===== config.mk =====
export PLATFORM = asap7
export DESIGN_NAME = level_bar_encoder
export DESIGN_NICKNAME = d
export VERILOG_FILES = /design/src/rtl/level_bar_encoder.sv
export SDC_FILE = /design/constraint.sdc
export NUM_CORES = 1
export LEC_CHECK = 0
export BUFFER_PORTS_ARGS = -buffer_cell BUFx4_ASAP7_75t_R
export CORE_ASPECT_RATIO = 1.1
export CORE_MARGIN = 1.2
export CORE_UTILIZATION = 55
export CORNER = BC
export CTS_BUF_LIST = BUFx4_ASAP7_75t_R BUFx8_ASAP7_75t_R
export CTS_CLUSTER_DIAMETER = 40
export DETAILED_ROUTE_END_ITERATION = 8
export PLACE_DENSITY = 0.75
export SYNTH_ARGS = -nofsm -noshare
export SYNTH_HDL_FRONTEND = slang
export SYNTH_SLANG_ARGS = --single-unit

===== constraint.sdc =====
# times in ps, capacitances in fF
create_clock -name clk -period 708 [get_ports clk]
set_input_delay 141.6 -clock clk [delete_from_list [all_inputs] [get_ports clk]]
set_output_delay 141.6 -clock clk [all_outputs]
set_load 1 [all_outputs]

===== src/rtl/level_bar_encoder.sv =====
// level_bar_encoder: per-frame peak magnitude to LED bar pattern with decaying bar and held peak dot.
// Define LEVEL_BAR_PEAK_HOLD_EN to include the peak dot; otherwise the pattern is the bar only.
module level_bar_encoder #(
    parameter int width            = 32,
    parameter int sample_width     = 16,
    parameter int frame_samples    = 1024,
    parameter int decay_frames     = 2,
    parameter int peak_hold_frames = 32
) (
    input  logic                    clk,
    input  logic                    reset,
    input  logic                    i_valid,
    input  logic [sample_width-1:0] i_data,
    output logic                    o_valid,
    input  logic                    o_ready,
    output logic [width-1:0]        o_data
);
    localparam int MW = sample_width - 1;
    localparam int LW = $clog2(width + 1);
    localparam int CW = $clog2(frame_samples);
    localparam int DW = $clog2(decay_frames + 1);
    localparam int PW = sample_width + $clog2(width) + 1;
    localparam logic [CW-1:0] LAST = CW'(frame_samples - 1);
    localparam logic [DW-1:0] DLAST = DW'(decay_frames - 1);
    localparam logic [width-1:0] ALL = '1;
    typedef enum logic [1:0] {IDLE, UPDATE, PRESENT} state_t;
    state_t state, state_d;
    logic [sample_width-1:0] neg;
    logic [MW-1:0] m, acc, snap, fmax;
    logic [CW-1:0] scount;
    logic pend, fe, take;
    logic [PW-1:0] prod;
    logic [LW-1:0] lvl, lvl_q, bar, bar_n;
    logic [DW-1:0] dcnt, dcnt_n;
    logic [width-1:0] dot, pat;
`ifdef LEVEL_BAR_PEAK_HOLD_EN
    localparam int HW = $clog2(peak_hold_frames + 1);
    localparam logic [HW-1:0] HOLD_INIT = HW'(peak_hold_frames);
    localparam logic [width-1:0] ONE = width'(1);
    logic [LW-1:0] pk, pk_n;
    logic [HW-1:0] hold, hold_n;
`endif
    assign o_valid = state == PRESENT;
    always_comb begin
        neg = ~i_data + 1'b1;
        m = !i_data[MW] ? i_data[MW-1:0] : (neg[MW] ? '1 : neg[MW-1:0]);
        fe = i_valid && scount == LAST;
        fmax = m > acc ? m : acc;
        take = state == IDLE && pend;
        prod = (PW'(snap) + PW'(1)) * PW'(width);
        lvl = LW'(prod >> MW);
        bar_n = lvl_q >= bar ? lvl_q : (dcnt == DLAST ? bar - 1'b1 : bar);
        dcnt_n = (lvl_q >= bar || dcnt == DLAST) ? '0 : dcnt + 1'b1;
`ifdef LEVEL_BAR_PEAK_HOLD_EN
        // the peak only starts falling once hold has expired, and never below the new bar
        pk_n = lvl_q >= pk ? lvl_q : ((hold == '0 && pk > bar_n) ? pk - 1'b1 : pk);
        hold_n = lvl_q >= pk ? HOLD_INIT : (hold != '0 ? hold - 1'b1 : hold);
        dot = pk_n != '0 ? ONE << (pk_n - 1'b1) : '0;
`else
        dot = '0;
`endif
        pat = (bar_n == '0 ? '0 : ALL >> (LW'(width) - bar_n)) | dot;
        state_d = take ? UPDATE : state == UPDATE ? PRESENT : (state == PRESENT && o_ready) ? IDLE : state;
    end
    always_ff @(posedge clk or posedge reset) begin
        if (reset) state <= IDLE;
        else state <= state_d;
    end
    // lvl is captured as UPDATE starts so a frame ending on that edge can refill snap without being lost
    always_ff @(posedge clk or posedge reset) begin
        if (reset) begin
            scount <= '0;
            acc    <= '0;
            snap   <= '0;
            pend   <= 1'b0;
            lvl_q  <= '0;
            bar    <= '0;
            dcnt   <= '0;
            o_data <= '0;
`ifdef LEVEL_BAR_PEAK_HOLD_EN
            pk     <= '0;
            hold   <= '0;
`endif
        end else begin
            if (i_valid) begin
                scount <= fe ? '0 : scount + 1'b1;
                acc    <= fe ? '0 : fmax;
            end
            if (fe) begin
                snap <= (pend && !take) ? (fmax > snap ? fmax : snap) : fmax;
                pend <= 1'b1;
            end else if (take) begin
                pend <= 1'b0;
            end
            if (take) lvl_q <= lvl;
            if (state == UPDATE) begin
                bar    <= bar_n;
                dcnt   <= dcnt_n;
                o_data <= pat;
`ifdef LEVEL_BAR_PEAK_HOLD_EN
                pk     <= pk_n;
                hold   <= hold_n;
`endif
            end
        end
    end
endmodule


* Yosys cells after proc, flatten, opt, wreduce, memory -nomap -nowiden
Cells that the tools add are included.
Storage, ports and cells: flip-flop bits (word level) 89, input port bits 20, output and inout port bits 33
Cells by class: add/subtract/negate cells 6, magnitude comparators 3, equal/unequal tests 5, shift-type cells 1, muxes and demuxes 16, bitwise operators 1, reduce and logical (&&, ||, !) cells 11
Operator list (number):
- 2-to-1 mux 15 bit | 6
- 2-to-1 mux 32 bit | 1
- >> shifter 32 x 6 -> 32 bit (first input constant) | 1
- > comparator 15 bit | 2
- adder 15 x 1 -> 16 bit (second input constant) | 1
- adder 16 x 1 -> 16 bit (second input constant) | 1
- NOT 16 bit | 1
- 2-to-1 mux 6 bit | 2
- adder 10 x 1 -> 10 bit (second input constant) | 1
- == test 10 bit (second input constant) | 1
- 2-to-1 mux 10 bit | 1
- 2-to-1 mux 2 bit | 4
- greater-or-equal comparator 6 bit | 1
- zero test 6 bit | 1
- subtractor 6 x 1 -> 6 bit (second input constant) | 1
- subtractor 6 bit (first input constant) | 1
- == test 2 x 1 -> 1 bit (second input constant) | 2
- logical AND 1 bit | 4
- nonzero test 3 bit | 1
- adder 2 x 1 -> 2 bit (second input constant) | 1
- == test 2 bit (second input constant) | 1
- zero test 2 bit | 1
- 2-to-1 mux 1 bit | 2
- != test 2 x 1 -> 1 bit (second input constant) | 1
- other kinds (4) | 4

* Longest topological paths before layout
Gate-level depths: netlist (run 1).
word-level depth 9, depth in mapped cells 21, mapped depth without buffers 14

* Worst setup path before layout (run 1)
No wires, ideal clock.
kind input-to-reg, start input i_data[1], end register snap[0], setup time 14.7 ps, data arrival time 571.0 ps, setup slack 122.2 ps, stages on the path 20, buffers on the path 6, cell sequence BUFx2 > OR3x1 > OR3x1 > OR2x2 > BUFx6f > AO21x1 > OA211x2 > OR3x2 > AO21x1 > BUFx6f > AO21x1 > BUFx6f > BUFx3 > AOI21x1 > OA211x2 > OA22x2 > AOI22x1 > OAI21x1 > BUFx3 > AO211x2
On the way: longest elaborated chain between the ends 9, elaborated cells between the ends (all ways) 11
Ends and longest elaborated chain:
- from (decl) | line 13 | input logic [sample_width-1:0] i_data,
- NOT 16 bit | line 45 | neg = ~i_data + 1'b1;
- adder 16 x 1 -> 16 bit | line 45
- 2-to-1 mux 15 bit | line 46 | m = !i_data[MW] ? i_data[MW-1:0] : (neg[MW] ? '1 : neg[MW-1:0]);
- 2-to-1 mux 15 bit (*) | line 46
- > comparator 15 bit | line 48 | fmax = m > acc ? m : acc;
- 2-to-1 mux 15 bit (*) | line 48
- > comparator 15 bit | line 90 | snap <= (pend && !take) ? (fmax > snap ? fmax : snap) : fmax;
- != test 2 x 1 -> 1 bit (no source line)
- AND reduction 2 bit (no source line)
- to (signal assigned) | line 90
- to (decl) | line 29 | logic [MW-1:0] m, acc, snap, fmax;
Every way passes the cells marked *; elsewhere a longest branch is shown, timed or not. The select of a mux whose other input is x is not followed. A chain may end at the register's enable or synchronous reset.

* Worst setup path after layout (run 1)
start input i_data[3], end register snap[11]
Same word-level chain as after synthesis.

==> impl_metrics.toml, run 1 <==
[routing]
wl_um = 2350
drt-initial-drc-count = 242
vias = 8268
drc = 0
ant_nets = 0
firstDrtPassIters = 4
avgRoutedWirePerCell_um = 2.32
viasPerCell = 8.18

[logic_synthesis]
synth_warnings = 1
syn_inst = 794
synth_compound_area_share_pct = 33.2
ys_ff_latch = 89
ys_seq_area_share_pct = 31.1
synth-simple-area-share_pct = 21.2
syn_area_um2 = 108
ys_types = 42
synth-adder-area-share_pct = 0.968
synth-xor-area-share_pct = 6.21
avgSynthCellArea_um2 = 0.137
synth_comb_area_leader = "compound AO/OA/AOI/OAI gates"

[worst_setup_path]
arrival_ps = 649
timing.rr.end = "snap[11]"
rr_startpoint = "acc[3]"
cp_max_fo = 20
r2r_cells = 15
startpoint = "i_data[3]"
endpoint = "snap[11]"
reg2reg_setup_slack_ps = 215
required_ps = 743
critPathLaunchType = "input port"
critPathCaptureType = "flip-flop"
crit_type = "in -> reg"

[clock_network]
cts_made_buffers = 9
cts_setup_buffers = 0
clockRootBuffer = "BUFx4"
htreeDepth = 3
cts_resized = 0
cts_tree = "built"
clock_latency_ps = 50
clk_path_buf_depth = 2
cts_hold_buf = 0
cts.sinks = 89
path_clk_slew_ps = 20

[job]
maxCapViolCount = 0

[outcome]
status = "finished clean"

[placed_design]
place_inst = 995
io_buffer_count = 52
hpwl_um = 1770
place_area_um2 = 117
place.gp.congestion = 0.643
place_ws_ps = 53.4

[timing]
finalCritPeriodShare_pct = 86.8
fin_skew_ps = 3.83
worst_slew_pin_slew_ps = 163
fmax_mhz = 1630
setup_viol = 0
max_slew_margin_pct = 49.1
setup_ws_ps = 93.5
min_period_ps = 614
rsz0062_at_grt = "false"
fin_tns_setup_ps = 0
slew_viol_final = 0
worst_hold_slack_ps = 38.3
finalHoldViolCount = 0

[die]
die_area_um2 = 270
rows = 53
die_x_um = 15.8
start_util_pct = 56.8
ios = 53
core-area_um2 = 191
die_h_um = 17.1

[power_and_ir_drop]
switchingPower_mw = 0.625
p_clk_share_pct = 8.3
internal_power_mw = 0.729
power.leakage_nw = 60.5
seqPwrFrac_pct = 25.8
p_sw_share_pct = 46.1
power_density_nw_per_um2 = 11400
ir_drop_mv = 2.54
power_mw = 1.35
p_comb_share_pct = 65.9

[finish]
post-route-util_pct = 62.2
multi_input_area_um2 = 66.8
syn2layout_area_growth_pct = 9.56
diodes = 0
ff_latch_area_um2 = 33.7
layout-drive-gt1-share_pct = 34.1
fin_area_um2 = 119
fin_cells = 1011
fillCellCount = 1032
final_nets = 920

[global_routing]
grt_pass1_wl_um = 3720
grt_max_degree = 68
grt.overflow.total = 0
grt.total_usage_pct = 10.4
grt_pass1_vias = 7454

[min_path]
hold_class = "reg -> reg"
[cell families (layout without fill, tap and decap cells)]
logic type      Yosys count  count (layout)
compound gates          274             274
simple gates            246             246
buf+inv                 134             157
flops                    89              89
xor+xnor                 42              42
fa+ha+maj                 8               8
other cells               1              89
[critical path, cell delays in order]
cell and delay [ps]:
BUFx4 21, OR4x1 47, OR3x1 33, OR2x2 39, AO32x1 35, AO21x1 17, OR4x1 29, OA21x2 31
AO21x1 56, OA211x2 47, OA211x2 25, OA22x2 20, AOI22x1 43, OAI21x1 16, BUFx3 24, AOI211x1 12
[synth_stat cells, drive strengths merged]
cell type | number | area, um2
DFFASRHQN | 89 | 33.7
INV | 83 | 3.63
AO21 | 60 | 5.25
AND2 | 51 | 4.46
BUF | 51 | 4.26
OA211 | 39 | 4.55
NAND2 | 38 | 3.32
AND3 | 35 | 3.06
XNOR2 | 30 | 4.81
OAI21 | 27 | 3.15
OR3 | 27 | 2.38
NOR2 | 25 | 2.19
OR4 | 23 | 2.36
AOI21 | 22 | 2.57
OA21 | 22 | 2.25
AO211 | 21 | 4.90
OR2 | 20 | 1.75
OAI22 | 15 | 2.19
AO222 | 14 | 2.45
AO22 | 13 | 1.71
AND4 | 12 | 1.22
XOR2 | 12 | 1.92
OA31 | 9 | 1.97
AOI211 | 8 | 1.40
MAJ | 8 | 1.05
NOR3 | 8 | 1.28
AOI221 | 5 | 1.02
AOI22 | 5 | 0.729
AO221 | 4 | 0.583
AO32 | 4 | 0.467
OA22 | 4 | 0.583
AND5 | 3 | 0.350
NAND3 | 2 | 0.321
OR5 | 2 | 0.233
AO33 | 1 | 0.146
OA33 | 1 | 0.146
TIEHI | 1 | 0.0437
[cell type report]
type | instances | area share, %
timing repair buffer | 58 | 4.91
clock buffer | 10 | 0.859
multi-input combinational | 570 | 56.2
tie | 89 | 3.28
tap | 106 | 2.60
sequential | 89 | 28.4
inverter | 83 | 3.07
clock inverter | 6 | 0.687
[power groups by stage]
stage	Combinational [mW]	Sequential (mW)	Clock (mW)
finish	0.892	0.349	0.113
global route	0.921	0.354	0.120
CTS	0.883	0.349	0.115
detailed placement	0.881	0.354	0
global placement	0.871	0.352	0
floorplan	0.787	0.333	0
[flip-flops by register name (all words and copies together) (netlist names), 2 cells and up]
| name | count |
|---|---|
| snap | 15 |
| state | 2 |
| dcnt | 2 |
| bar | 6 |
| acc | 15 |
| lvl_q | 6 |
| scount | 10 |
| o_data | 32 |
[cells in the final DEF (no fill, tap or decap), types with 25 or more instances in the layout]
cell type	n
AND2x2	51
AND3x1	35
AO21x1	60
BUFx4	62
DFFASRHQNx1	89
INVx1	82
NAND2x1	38
NOR2x1	25
OA211x2	39
OAI21x1	27
OR3x1	26
TIEHIx1	89
XNOR2x2	30
[routing by layer]
metal,vias to the layer above,GRT usage [%],routed length (um)
M7,-,0.0826,0
M6,0,0,3
M5,2,2.21,65
M4,80,1.64,230
M3,618,23.1,1270
M2,4568,23.0,779
M1,3000,-,-
[worst min-delay path by stage]
stage	cells after the start	startpoint	to	slack, ps
floorplan	1	o_data[9]	o_data[9]	37
global placement	1	o_data[23]	o_data[23]	38
detailed placement	1	o_data[4]	o_data[4]	39
CTS	1	o_data[4]	o_data[4]	39
global route	1	o_data[24]	o_data[24]	40
finish	1	o_data[4]	o_data[4]	38
Power figures use the tool's default switching activity.
==> run 2: changes to the inputs <==
--- a/config.mk
+++ b/config.mk
@@ -5,7 +5,7 @@
 export SDC_FILE = /design/constraint.sdc
 export NUM_CORES = 1
 export LEC_CHECK = 0
-export BUFFER_PORTS_ARGS = -buffer_cell BUFx4_ASAP7_75t_R
+export BUFFER_PORTS_ARGS = -buffer_cell BUFx2_ASAP7_75t_R
 export CORE_ASPECT_RATIO = 1.1
 export CORE_MARGIN = 1.2
 export CORE_UTILIZATION = 55
==> run 2 against run 1 <==
Net effect: hold slack hardly changed; largest cell class unchanged; wire length is 3.9% lower; fmax is 0.52% lower; sequential share of layout area is 0.45 points higher; clock skew is 0.37 ps higher; sequential cell count stayed put; power is 2.0% lower; utilization is 0.97 points lower; global-route usage is 0.41 points lower; critical path depth stayed put; non-clock buffer count is 1 lower; combinational power is 2.9% lower.
==> impl_metrics.toml, run 2 (synthesis gave the netlist of run 1 again) <==
[worst_setup_path]
reg2reg_setup_slack_ps = 213
cp_max_fo = 20
critPathLaunchType = "input port"
critPathCaptureType = "flip-flop"
timing.rr.end = "snap[5]"
r2r_cells = 15
arrival_ps = 654
required_ps = 744
rr_startpoint = "acc[3]"
crit_type = "in -> reg"
startpoint = "i_data[3]"
endpoint = "snap[5]"

[die]
start_util_pct = 56.8
die_area_um2 = 270
core-area_um2 = 191
ios = 53
die_h_um = 17.1
rows = 53
die_x_um = 15.8

[routing]
route.m4.wl_um = 211
wl_um = 2260
drc = 0
vias = 8016
m2_length_um = 803
wl_m3_um = 1180
viasPerCell = 7.94
ant_nets = 0
avgRoutedWirePerCell_um = 2.23
firstDrtPassIters = 4
drt-initial-drc-count = 200

[global_routing]
grt_pass1_vias = 7133
gr-usage-m2_pct = 22.7
grt_max_degree = 63
grt.overflow.total = 0
grt.total_usage_pct = 9.95
use_m4_pct = 1.62
grtUsagem3_pct = 21.1
grt_pass1_wl_um = 3540
busiest_layer = "M2"

[job]
maxCapViolCount = 0

[clock_network]
cts_made_buffers = 9
clockRootBuffer = "BUFx4"
path_clk_slew_ps = 20
cts_setup_buffers = 0
cts_tree = "built"
cts_hold_buf = 0
htreeDepth = 3
clk_path_buf_depth = 2
clock_latency_ps = 51
cts_resized = 0
cts.sinks = 89

[finish]
largest_reg_flops = 32
mostFrequentLayoutCells = "89 x DFFASRHQNx1, 89 x TIEHIx1, 82 x INVx1, 60 x AO21x1, 52 x BUFx2"
largest_registers = "o_data (32), acc (15), snap (15)"
regMostFlops = "o_data"
syn2layout_area_growth_pct = 7.85
diodes = 0
fillCellCount = 1086
final_nets = 919
layout-drive-gt1-share_pct = 34.1

[outcome]
status = "finished clean"

[power_and_ir_drop]
power_mw = 1.33
power_density_nw_per_um2 = 11300
ir_drop_mv = 2.99
power.leakage_nw = 58.8

[placed_design]
io_buffer_count = 52
place.gp.congestion = 0.610
hpwl_um = 1680

[timing]
min_period_ps = 618
slew_viol_final = 0
fin_tns_setup_ps = 0
rsz0062_at_grt = "false"
finalHoldViolCount = 0
worst_slew_pin_slew_ps = 173
max_slew_margin_pct = 46.0
fmax_mhz = 1620
fin_skew_ps = 4.19
setup_viol = 0
finalCritPeriodShare_pct = 87.2

[min_path]
min_from = "o_data[4]"
hold_class = "reg -> reg"
[run 2: cell count changes in the layout (fill, tap and decap cells not counted), sizes merged]
cell / delta
CKINVDC: -1
BUF: -1
INV: +1
[run 2: worst max-delay path: stages]
cell and delay [ps]:
BUFx2 20, OR4x1 48, OR3x1 33, OR2x2 38, AO32x1 36, AO21x1 17, OR4x1 29, OA21x2 31
AO21x1 55, AOI21x1 34, MAJx2 28, MAJx2 20, AOI22x1 32, OAI21x1 17, BUFx3 29, AO211x2 28
[run 2: final cells by class]
cell class              count  area [um2]  share of cell area (%)
multi-input cells         570        66.8                    57.1
flip-flops and latches     89        33.7                    28.8
clock buffers              10        1.09                   0.935
tie cells                  89        3.89                    3.33
repair buffers             57        4.23                    3.62
clock inverters             6       0.496                   0.424
inverters                  83        3.65                    3.12
well taps                 106        3.09                    2.64
[run 2: layer usage]
metal	vias to the layer above	part of all wire [%]
M7	-	0
M6	0	0
M5	0	2.7
M4	57	9.3
M3	506	52
M2	4455	36
M1	2998	-
[run 2: stage by stage]
stage | hold WS (ps) | util (%) | std cells | cell area [um2] | setup slack [ps]
5_1_grt | 39.1 | 61.3 | 1010 | 117 | 80.1
6_report | 38.3 | 61.3 | 1010 | 117 | 90.3
3_3_place_gp | 38.1 | 60.4 | 994 | 115 | 55.3
3_5_place_dp | 38.3 | 60.4 | 994 | 115 | 51.5
4_1_cts | 38.3 | 61.3 | 1010 | 117 | 103
2_1_floorplan | 36.9 | - | 882 | 112 | 122
[run 2: worst min path at each step]
| stage | to | slack (ps) | cells past startpoint |
|---|---|---|---|
| after floorplan | o_data[9] | 37 | 1 |
| after global placement | o_data[4] | 38 | 1 |
| after detailed placement | o_data[4] | 38 | 1 |
| after CTS | o_data[4] | 38 | 1 |
| after global routing | o_data[4] | 39 | 1 |
| final | o_data[4] | 38 | 1 |
[run 2: report_power, final]
group          switching (mW)  internal, mW  total (mW)
clock network          0.0713        0.0418       0.113
registers              0.0812         0.266       0.347
logic                   0.462         0.404       0.866
total                   0.614         0.712        1.33
